`config.mk`:
```
export PLATFORM = ihp-sg13g2
export DESIGN_NAME = adc_req_scheduler
export DESIGN_NICKNAME = d
export VERILOG_FILES = /design/src/rtl/adc_req_scheduler.sv
export SDC_FILE = /design/constraint.sdc
export NUM_CORES = 1
export LEC_CHECK = 0
export ABC_CLOCK_PERIOD_IN_PS = 3300
export BUFFER_PORTS_ARGS = -buffer_cell sg13g2_buf_4
export CAP_MARGIN = 10
export CORE_UTILIZATION = 45
export DETAILED_ROUTE_END_ITERATION = 7
export GPL_TIMING_DRIVEN = 0
export PLACE_DENSITY_LB_ADDON = 0.2
export SYNTH_ARGS = -nofsm -noshare
export SYNTH_HDL_FRONTEND = slang
export SYNTH_SLANG_ARGS = --single-unit
```
`constraint.sdc`:
```
create_clock -name clk -period 3.3 [get_ports clk]
set_clock_uncertainty 0.15 [all_clocks]
set_input_delay 0.165 -clock clk [delete_from_list [all_inputs] [get_ports clk]]
set_output_delay 0.165 -clock clk [all_outputs]
set_load 0.02 [all_outputs]
```
`src/rtl/adc_req_scheduler.sv`:
```
// Round-robin scheduler sharing one SPI ADC controller among NUM_REQ requesters.
// Each accepted request becomes one config word, one start pulse and one tagged response.
module adc_req_scheduler #(
  parameter int NUM_REQ     = 4,
  parameter int ID_W        = 2,
  parameter bit UNIPOLAR    = 1'b1,
  parameter int TIMEOUT_CYC = 256
) (
  input  logic                 clk,
  input  logic                 reset,
  input  logic [NUM_REQ-1:0]   req_valid,
  input  logic [3*NUM_REQ-1:0] req_ch,
  output logic [NUM_REQ-1:0]   req_ready,
  output logic                 rsp_valid,
  input  logic                 rsp_ready,
  output logic [ID_W-1:0]      rsp_id,
  output logic [11:0]          rsp_data,
  output logic                 rsp_err,
  output logic [5:0]           adc_conf,
  output logic                 adc_start,
  input  logic                 adc_done,
  input  logic [11:0]          adc_data
);
  // Handshake: a request or response transfers on the rising edge where valid and ready
  // are both 1; valid is held by the source until then, ready may depend on valid.
  localparam int               CNT_W    = $clog2(TIMEOUT_CYC);
  localparam logic [CNT_W-1:0] CNT_LAST = CNT_W'(TIMEOUT_CYC - 1);
  localparam logic [ID_W-1:0]  PTR_RST  = ID_W'(NUM_REQ - 1);

  typedef enum logic [1:0] {S_IDLE, S_ISSUE, S_WAIT, S_RESP} state_t;

  state_t           state_q, state_d;
  logic [ID_W-1:0]  rr_ptr_q, rr_ptr_d;
  logic [ID_W-1:0]  id_q, id_d;
  logic [11:0]      data_q, data_d;
  logic             err_q, err_d;
  logic             start_q, start_d;
  logic [5:0]       conf_q, conf_d;
  logic [CNT_W-1:0] cnt_q, cnt_d;

  logic             win_found;
  logic [ID_W-1:0]  win_idx;
  logic [ID_W-1:0]  cand;
  logic [2:0]       win_ch;

  // Search starts just after the last winner so every requester gets a turn.
  always_comb begin
    win_found = 1'b0;
    win_idx   = '0;
    win_ch    = '0;
    cand      = '0;
    for (int k = 1; k <= NUM_REQ; k++) begin
      cand = ID_W'((int'(rr_ptr_q) + k) % NUM_REQ);
      if (!win_found && req_valid[cand]) begin
        win_found = 1'b1;
        win_idx   = cand;
        win_ch    = req_ch[3*cand +: 3];
      end
    end
  end

  always_comb begin
    req_ready = '0;
    if (state_q == S_IDLE && win_found && !reset) begin
      req_ready[win_idx] = 1'b1;
    end
  end

  always_comb begin
    state_d  = state_q;
    rr_ptr_d = rr_ptr_q;
    id_d     = id_q;
    conf_d   = conf_q;
    start_d  = 1'b0;
    cnt_d    = cnt_q;
    data_d   = data_q;
    err_d    = err_q;
    case (state_q)
      S_IDLE: begin
        if (win_found) begin
          id_d     = win_idx;
          rr_ptr_d = win_idx;
          conf_d   = {1'b1, win_ch[0], win_ch[2], win_ch[1], UNIPOLAR, 1'b0};
          start_d  = 1'b1;
          state_d  = S_ISSUE;
        end
      end
      S_ISSUE: begin
        cnt_d   = '0;
        state_d = S_WAIT;
      end
      S_WAIT: begin
        cnt_d = cnt_q + CNT_W'(1);
        // A done arriving on the last timeout cycle still counts as a good sample.
        if (adc_done) begin
          data_d  = adc_data;
          err_d   = 1'b0;
          state_d = S_RESP;
        end else if (cnt_q == CNT_LAST) begin
          data_d  = '0;
          err_d   = 1'b1;
          state_d = S_RESP;
        end
      end
      S_RESP: begin
        if (rsp_ready) state_d = S_IDLE;
      end
      default: state_d = S_IDLE;
    endcase
  end

  always_ff @(posedge clk or posedge reset) begin
    if (reset) begin
      state_q  <= S_IDLE;
      rr_ptr_q <= PTR_RST;
      id_q     <= '0;
      conf_q   <= '0;
      start_q  <= 1'b0;
      cnt_q    <= '0;
      data_q   <= '0;
      err_q    <= 1'b0;
    end else begin
      state_q  <= state_d;
      rr_ptr_q <= rr_ptr_d;
      id_q     <= id_d;
      conf_q   <= conf_d;
      start_q  <= start_d;
      cnt_q    <= cnt_d;
      data_q   <= data_d;
      err_q    <= err_d;
    end
  end

  assign rsp_valid = (state_q == S_RESP);
  assign rsp_id    = id_q;
  assign rsp_data  = data_q;
  assign rsp_err   = err_q;
  assign adc_conf  = conf_q;
  assign adc_start = start_q;

endmodule

```
Word-level counts from Yosys, hierarchy flattened

Index checks and enable logic that the tools add are counted.

Bits in registers: 33
Input bits: 32
Output and inout bits: 27
Logic and storage cells: 85

$add $sub $neg: 5
Multipliers: 4
Order comparisons: 6
Equal/unequal tests: 7
Shifts and indexed selects: 4
Multiplexer cells: 35
Reductions and logical operators: 16

Operators with widths:

| cell                                                                         | count |
|---|---|
| 12-bit by 5-bit variable part select with 3-bit output                       | 4 |
| 12-bit two-way mux                                                           | 2 |
| 2-bit by 2-bit multiplier with 4-bit output, first input constant            | 4 |
| 2-bit two-way mux                                                            | 8 |
| 8-bit one-hot mux with 2 select lines                                        | 1 |
| 2-bit by 3-bit less-than comparator with 1-bit output, second input constant | 5 |
| 1-bit two-way mux                                                            | 13 |
| 3-bit two-way mux                                                            | 4 |
| 8-bit by 1-bit adder with 8-bit output, second input constant                | 1 |
| 1-bit binary-select mux with 2-bit select                                    | 4 |
| 8-bit == test, second input constant                                         | 1 |
| 2-bit one-hot mux with 4 select lines                                        | 1 |
| 1-bit logical AND                                                            | 6 |
| 2-bit by 1-bit adder with 2-bit output, second input constant                | 2 |
| 2-bit adder, second input constant                                           | 2 |
| 2-bit == test, second input constant                                         | 2 |
| 1-bit zero test                                                              | 4 |
| 4-bit two-way mux                                                            | 1 |
| 2-bit AND reduction                                                          | 2 |
| 2-bit nonzero test                                                           | 2 |
| 3-bit != test, second input constant                                         | 1 |
| 3-bit AND reduction                                                          | 1 |
| 1-bit demux with 2-bit select                                                | 1 |
| 2-bit by 1-bit == test with 1-bit output, second input constant              | 1 |
| 4 further kinds                                                              | 4 |

Depth between registers and ports, before layout

Gate-level depths: netlist of the first run.

Depth in word-level cells: 18
Mapped depth: 8
Depth with buffers taken out: 6

Worst setup path before layout of the first run

No wires, ideal clock.

Kind: input -> output
Start: input port req_valid[2]
End: output port req_ready[3]
Data arrival time: 1031 ps
Slack: 1954 ps
Cell stages on the path: 8
Cell sequence: buf_1 > nor2_1 > and2_1 > nand2b_1 > buf_2 > inv_1 > nand3_1 > nor2_1

Word-level cells in the longest chain between the ends: 17
Elaborated cells between the ends (all ways): 30
Those cells by class: order compare (2); mux (19); reduce/logical (9)

Ends and longest elaborated chain:

| item                                                                                                                                          | RTL line | text |
|---|---|---|
| start: declaration                                                                                                                            | 11       | `input logic [NUM_REQ-1:0] req_valid,` |
| 1-bit binary-select mux with 2-bit select                                                                                                     | 54       | `if (!win_found && req_valid[cand]) begin` |
| 1-bit two-way mux (implied by the code)                                                                                                       | 54       |  |
| 1-bit two-way mux                                                                                                                             | 54       |  |
| 1-bit zero test                                                                                                                               | 54       |  |
| 1-bit logical AND                                                                                                                             | 54       |  |
| 1-bit two-way mux                                                                                                                             | 54       |  |
| 1-bit zero test                                                                                                                               | 54       |  |
| 1-bit logical AND                                                                                                                             | 54       |  |
| 1-bit two-way mux                                                                                                                             | 54       |  |
| 1-bit zero test                                                                                                                               | 54       |  |
| 1-bit logical AND                                                                                                                             | 54       |  |
| 2-bit two-way mux                                                                                                                             | 54       |  |
| 2-bit by 3-bit less-than comparator with 1-bit output (implied by the code) or 2-bit by 1-bit >= comparator with 1-bit output (tied branches) | 65       | `req_ready[win_idx] = 1'b1;` |
| 1-bit logical AND (implied by the code)                                                                                                       | 65       |  |
| 1-bit two-way mux (implied by the code)                                                                                                       | 65       |  |
| 1-bit demux with 2-bit select                                                                                                                 | 65       |  |
| 4-bit two-way mux *                                                                                                                           | 64       | `if (state_q == S_IDLE && win_found && !reset) begin` |
| end: declaration                                                                                                                              | 13       | `output logic [NUM_REQ-1:0] req_ready,` |

Every way passes the cells marked *; elsewhere a longest branch is shown, timed or not. The select of a mux whose other input is x is not followed.

Final worst setup path of the first run

Start: register rr_ptr_q[0]
End: output port req_ready[3]

Word-level cells in the longest chain between the ends: 18
Elaborated cells between the ends (all ways): 34
Those cells by class: add/sub (4); order compare (2); mux (19); reduce/logical (9)

Ends and longest elaborated chain:

| item                                                                                                                                          | RTL line | text |
|---|---|---|
| start: declaration                                                                                                                            | 33       | `logic [ID_W-1:0] rr_ptr_q, rr_ptr_d;` |
| start signal: assignment                                                                                                                      | 124      | `rr_ptr_q <= rr_ptr_d;` |
| 2-bit by 1-bit adder with 2-bit output                                                                                                        | 53       | `cand = ID_W'((int'(rr_ptr_q) + k) % NUM_REQ);` |
| 1-bit binary-select mux with 2-bit select                                                                                                     | 54       |  |
| 1-bit two-way mux (implied by the code)                                                                                                       | 54       |  |
| 1-bit two-way mux                                                                                                                             | 54       |  |
| 1-bit zero test                                                                                                                               | 54       |  |
| 1-bit logical AND                                                                                                                             | 54       |  |
| 1-bit two-way mux                                                                                                                             | 54       |  |
| 1-bit zero test                                                                                                                               | 54       |  |
| [2 not listed]                                                                                                                                | --       |  |
| 1-bit zero test                                                                                                                               | 54       |  |
| 1-bit logical AND                                                                                                                             | 54       |  |
| 2-bit two-way mux                                                                                                                             | 54       |  |
| 2-bit by 3-bit less-than comparator with 1-bit output (implied by the code) or 2-bit by 1-bit >= comparator with 1-bit output (tied branches) | 65       |  |
| 1-bit logical AND (implied by the code)                                                                                                       | 65       |  |
| 1-bit two-way mux (implied by the code)                                                                                                       | 65       |  |
| 1-bit demux with 2-bit select                                                                                                                 | 65       |  |
| 4-bit two-way mux *                                                                                                                           | 64       |  |

Marked as above.

==> metrics.yaml, run 1 <==
grt:
  grt_first_pass_wirelength_um: 11500
  metal2_usage_pct: 19.2
  busiest_layer: "Metal2"
  track_usage_pct: 7.18
  grt_max_degree: 9
  grt-ovfl-total: 0
  grt_pass1_vias: 1892
  use_metal3_pct: 10.5
  use_metal4_pct: 0
  antenna_found_initial: 0
worst_setup_path:
  reg2reg_slack_ns: 1.66
  crit_path_frequent_cell: "buf_1"
  cp_max_fo: 8
  critPathLaunchType: "register"
  max_stage_delay_ns: 0.32
  rr_startpoint: "cnt_q[1]"
  cp.arrival_ns: 1.50
  worstRegToRegCells: 7
  required_ns: 2.98
  worstSetupPathType: "reg -> out"
  critPathSlowestCell: "a221oi_1"
  rr_endpoint: "rsp_data[6]"
  cp-end-kind: "primary output"
  cp_cell_sequence: "buf_1 > buf_1 > nand2_1 > a221oi_1 > nand3_1 > nor2_1 > buf_4"
timing:
  setup_viol: 0
  worst_slew_pin_slew_ns: 0.353
  hold_violations: 0
  fmax_ghz: 0.550
  rsz0062_at_grt: "false"
  relSlewSlack_pct: 85.9
  fin_tns_setup_ns: 0
  finalMaxSlewViolations: 0
  fin_crit_sh_pct: 55.1
  period_needed_ns: 1.82
  drv_fanout: 0
pwr:
  p_sw_w: 0.000460
  power_density_nw_per_um2: 354
  pwr-share-clk_pct: 11.8
  peakVddDrop_mv: 2.72
  swShare_pct: 29.2
  p_int_w: 0.00111
  p_leak_nw: 198
  p_comb_share_pct: 38.8
  p_seq_share_pct: 49.4
outcome:
  outcome: "complete, no violations"
logic_synthesis:
  ys_types: 28
  synth_nets: 252
  ys_ff_latch: 32
  yosys_warnings: 1
  syn_area_sq_um: 3360
  ys_seq_area_share_pct: 46.6
  syn_area_per_cell_sq_um: 15.3
  synthCells: 220
cts:
  cts_hold_buf: 0
  cts_post_setup_buffers_inserted: 0
  htreeDepth: 3
  cts_tree: "done"
  cts_sinks: 32
  cts_inserted_buffers: 9
  clock_latency_ns: 0.22
  cts-root-buf: "buf_4"
  cts_max_path_buffers: 2
  cts.clk_slew.worst_paths_ns: 0.04
  ctsResizeCount: 0
final_layout:
  drive_above_1_share_pct: 23.1
  diodes: 0
  nets: 337
  multi_input_area_sq_um: 1590
  design_area_sq_um: 4450
  filler_cell_count: 389
  final-seq-area_sq_um: 1570
  syn_to_final_growth_pct: 32.3
detailed_routing:
  final_antenna_net_count: 0
  routed_wl_um: 7330
  firstDrtPassIters: 4
  vias_per_cell: 5.88
  drt-wirelength-per-cell_um: 24.2
  drc: 0
  drtIter0Drc: 83
  vias: 1781
worst_hold_path:
  hold_depth: 3
  hp-class: "in -> reg"
  min_to: "rsp_data[3]"
  hold_start: "adc_data[3]"
place:
  numPortBuffers: 55
  placed_area_sq_um: 4280
  hpwl_um: 5810
  gp_congestion: 0.518
floorplan:
  die_area_sq_um: 14700
  taps: 0
  io_pins: 59
  die_x_um: 121
  start_util_pct: 47.1
  rows: 22
  die_h_um: 121
  core_area_sq_um: 7150
run:
  drv_cap: 0
## layer usage
layer / wire (um) / up-vias
Metal5: 0 / -
Metal4: 159 / 0
Metal3: 2930 / 32
Metal2: 4240 / 790
Metal1: - / 959
## layout by cell type (no fill, tap or decap), drive strengths merged, types with 6 or more instances in the layout
master and instances:
buf 95, and2 36, dfrbpq 32, o21ai 21
a21o 18, nor2 14, a21oi 14, inv 13
a221oi 9, nor3 9, nand2b 7, a22oi 7
nand2 7, nand3 6
## flip-flops by register name (all words and copies together), names as in the netlist
name	flops
state_q	2
rr_ptr_q	2
cnt_q	8
rsp_id	2
rsp_err	1
rsp_data	12
adc_start	1
adc_conf	4
## through the flow
stage	utilization [%]	worst slack (ns)	power (W)	hold WS [ns]	std cells
2_1_floorplan	-	1.95	0.00113	0.143	220
3_3_place_gp	58.2	1.69	0.00136	0.129	275
3_5_place_dp	60.0	1.53	0.00140	0.136	292
4_1_cts	61.8	1.49	0.00158	0.00617	301
5_1_grt	62.2	1.33	0.00167	0.00132	303
6_report	62.2	1.48	0.00157	0.0176	303
## cell type report
| type | count | share of cell area, % |
|---|---|---|
| Buffer | 14 | 2.86 |
| Clock buffer | 9 | 2.94 |
| Inverter | 13 | 1.63 |
| Multi-Input combinational cell | 160 | 35.7 |
| Sequential cell | 32 | 35.3 |
| Tie cell | 1 | 0.163 |
| Timing Repair Buffer | 74 | 21.5 |
## worst max-delay path, delay by kind of cell (launching register included)
family                 cells  cell delay [ns]
buffers and inverters      3             0.40
and+or+nand+nor            3             0.36
DFF                        1             0.20
AOI/OAI and AO/OA          1             0.32
## how the worst max path moves through the flow
stage	start	end	slack, ns	cells after the start
after floorplan	req_valid[2]	req_ready[3]	1.95	8
after global placement	reset	req_ready[2]	1.69	4
after detailed placement	req_valid[3]	req_ready[3]	1.53	12
after CTS	rr_ptr_q[0]	req_ready[3]	1.49	7
after global routing	rr_ptr_q[0]	req_ready[3]	1.33	7
final	rr_ptr_q[0]	req_ready[3]	1.48	7
## synth_stat cells
cell	count	area share (%)
and4_2	1	0.49
buf_1	11	2.4
nand2_1	6	1.3
buf_2	1	0.27
nand4_1	1	0.32
and2_1	36	9.7
a221oi_1	9	3.9
nand2b_1	7	1.9
inv_1	12	1.9
inv_2	1	0.22
a21o_1	18	6.8
mux2_1	2	1.1
tielo	1	0.22
a22oi_1	7	2.3
nand3b_1	2	0.76
buf_4	1	0.43
o21ai_1	21	5.7
dfrbpq_1	32	47
nor2b_1	2	0.54
nand2_2	1	0.32
a21oi_1	14	3.8
or2_1	2	0.54
nand3_1	6	1.6
nor2_1	14	3.0
and3_1	1	0.38
buf_8	1	0.70
nor3_1	9	2.4
and4_1	1	0.43
## power groups by stage
stage / combinational [W] / sequential, W / clock, W
after CTS: 0.000615 / 0.000780 / 0.000191
after detailed placement: 0.000612 / 0.000785 / 0
after global routing: 0.000675 / 0.000790 / 0.000206
after global placement: 0.000581 / 0.000782 / 0
final: 0.000610 / 0.000778 / 0.000186
after floorplan: 0.000307 / 0.000827 / 0
## cell families after synthesis
group	Yosys count	synth area share (%)
buffers and inverters	27	5.94
AOI/OAI and AO/OA	69	22.4
DFF	32	46.6
other	1	0.216
and+or+nand+nor	89	23.7
muxes	2	1.08
Power figures use the tool's default switching activity.
==> inputs of run 2 (changes only) <==
--- a/config.mk
+++ b/config.mk
@@ -5,7 +5,8 @@
 export SDC_FILE = /design/constraint.sdc
 export NUM_CORES = 1
 export LEC_CHECK = 0
-export ABC_CLOCK_PERIOD_IN_PS = 3300
+export ABC_AREA = 1
+export ABC_CLOCK_PERIOD_IN_PS = 1650
 export BUFFER_PORTS_ARGS = -buffer_cell sg13g2_buf_4
 export CAP_MARGIN = 10
 export CORE_UTILIZATION = 45
==> constraint.sdc (replaced) <==
create_clock -name clk -period 1.65 [get_ports clk]
set_clock_uncertainty 0.15 [all_clocks]
set_input_delay 0.0825 -clock clk [delete_from_list [all_inputs] [get_ports clk]]
set_output_delay 0.0825 -clock clk [all_outputs]
set_load 0.02 [all_outputs]
==> metrics.yaml, run 2 <==
place:
  dp_cells: 331
  gp_congestion: 0.499
  hpwl_um: 5560
  numPortBuffers: 57
timing:
  worst_slew_pin_slew_ns: 0.230
  rsz0062_at_grt: "true"
  relSlewSlack_pct: 90.8
  setup_viol: 0
  period_needed_ns: 1.65
  finalMaxSlewViolations: 0
  fmax_ghz: 0.607
  fin_crit_sh_pct: 99.8
  fin_tns_setup_ns: 0
  hold_violations: 0
  drv_fanout: 0
worst_setup_path:
  cp_max_fo: 8
  cp.arrival_ns: 1.41
  critPathLaunchType: "register"
  worstSetupPathType: "reg -> out"
  required_ns: 1.42
  worstRegToRegCells: 9
  cp-end-kind: "primary output"
  reg2reg_slack_ns: 0.11
pwr:
  power_density_nw_per_um2: 784
  peakVddDrop_mv: 7.35
  p_leak_nw: 175
logic_synthesis:
  synth_top_area_share_pct: 45.7
  synth_nets: 294
  ys_ff_latch: 32
  syn_area_sq_um: 3430
  yosys_warnings: 1
  ys_seq_area_share_pct: 45.7
  ys_types: 20
  syn_area_per_cell_sq_um: 13.1
  synth_top_area_cell: "dfrbpq_1"
  synthCells: 262
  synthFlopType: "dfrbpq_1"
  synthTopCellsByArea: "dfrbpq_1 46%, nand2_1 15%, o21ai_1 9.0%, inv_1 6.3%, nor2_1 4.0%"
  yosysMostFrequentCell: "nand2_1"
  ys_top_cells_by_count: "72 x nand2_1, 40 x inv_1, 34 x o21ai_1"
worst_hold_path:
  hold_depth: 5
  hp-class: "in -> reg"
outcome:
  outcome: "complete, no violations"
detailed_routing:
  metal2Wirelength_um: 4150
  drtIter0Drc: 72
  vias: 1941
  routed-wl-metal3_um: 3190
  drc: 0
  dr.max_layer_used: "Metal4"
  vias_per_cell: 5.09
  final_antenna_net_count: 0
  wl_metal4_um: 160
  drt-wirelength-per-cell_um: 19.7
  firstDrtPassIters: 4
  routed_wl_um: 7510
floorplan:
  die_x_um: 122
  io_pins: 59
  die_h_um: 122
  core_area_sq_um: 7220
  taps: 0
  die_area_sq_um: 15000
  start_util_pct: 47.5
  rows: 22
final_layout:
  diodes: 0
  nets: 415
  fin_util_pct: 70.1
  largest_reg_flops: 12
  filler_cell_count: 361
  fin_cells: 381
  syn_to_final_growth_pct: 47.8
  final_cell_mix: "64 x buf_4, 63 x nand2_1, 40 x inv_1"
  drive_above_1_share_pct: 28.3
  mostFrequentLayoutCell: "buf_4"
grt:
  grt_pass1_vias: 2024
  grt_max_degree: 9
  grt-ovfl-total: 0
  grt_first_pass_wirelength_um: 11900
  antenna_found_initial: 0
  track_usage_pct: 7.15
cts:
  cts_sinks: 32
  cts_tree: "done"
  htreeDepth: 3
  cts-root-buf: "buf_4"
  cts_max_path_buffers: 2
  cts.clk_slew.worst_paths_ns: 0.04
  cts_inserted_buffers: 9
  clock_latency_ns: 0.21
run:
  drv_cap: 0
-- run 2: changes by cell type after synthesis, sizes merged, moves of 9 or more --
cell / change
nand2: +69
a221oi: -9
nor2: +9
o21ai: +13
and2: -36
a21o: -18
inv: +30
-- run 2: routing by layer --
layer | GRT usage (%) | vias up
Metal3 | 11.1 | 42
Metal2 | 18.3 | 821
Metal1 | - | 1078
Metal4 | 0 | 0
Metal5 | 0 | -
-- run 2: worst paths after layout --
path | from | end
max in group asynchronous | reset | adc_conf[4]
setup / recovery | rr_ptr_q[0] | req_ready[0]
hold / removal | adc_done | rsp_data[10]
setup reg to reg | cnt_q[0] | rsp_data[9]
hold reg to reg | rsp_data[7] | rsp_data[7]
min in group asynchronous | reset | rsp_data[7]
-- run 2: report_power, final --
| group | internal (W) | switching, W |
|---|---|---|
| Clock | 0.000199 | 0.000169 |
| Sequential | 0.00145 | 0.000120 |
| Combinational | 0.000969 | 0.00107 |
| Total | 0.00262 | 0.00136 |
-- run 2: critical path: stages (launching register included) --
cell	delay, ns
dfrbpq_2	0.20
buf_8	0.08
buf_16	0.07
xor2_1	0.15
inv_1	0.09
nor2_2	0.07
nor2_2	0.06
nand3_1	0.06
nand2b_2	0.06
nor2_2	0.11
inv_2	0.07
nor3_2	0.07
buf_4	0.12
-- run 2: kinds of logic (layout without fill, tap and decap cells) --
family,after synthesis,after routing,share of synthesized area (%)
buffers and inverters,51,170,10.1
AO/OA/AOI/OAI,40,40,10.6
AND/OR/NAND/NOR,137,137,33.0
XOR/XNOR,1,1,0.423
flip-flops,32,32,45.7
other,1,1,0.212
-- run 2: layout make-up --
| type | instances | area (sq um) | area share (%) |
|---|---|---|---|
| buffer | 8 | 107 | 2.11 |
| tie | 1 | 7.26 | 0.143 |
| multi-input combinational | 178 | 1570 | 30.9 |
| clock buffer | 9 | 131 | 2.58 |
| timing repair buffer | 110 | 1450 | 28.6 |
| inverter | 43 | 240 | 4.73 |
| sequential | 32 | 1570 | 31.0 |
-- run 2: repair_timing --
| item | in CTS | in global routing |
|---|---|---|
| gates cloned | 0 | 0 |
| resized for setup | 23 | 9 |
| hold buffers | 13 | 0 |
| setup buffers | 24 | 9 |
| setup endpoints to repair | 4 | 15 |
| pin swaps | 10 | 7 |
| endpoints found under the hold margin | 14 | 0 |
-- run 2: stage by stage --
stage / hold WS [ns] / area, sq um / power (W) / setup WS (ns)
finish: 0.0104 / 5070 / 0.00397 / 0.00305
global route: 0.0292 / 5070 / 0.00427 / -0.132
CTS: 0.0338 / 5010 / 0.00390 / 0.00000899
detailed placement: 0.101 / 4340 / 0.00318 / -0.172
global placement: 0.0955 / 4260 / 0.00311 / 0.0156
floorplan: 0.0319 / 3430 / 0.00259 / 0.322
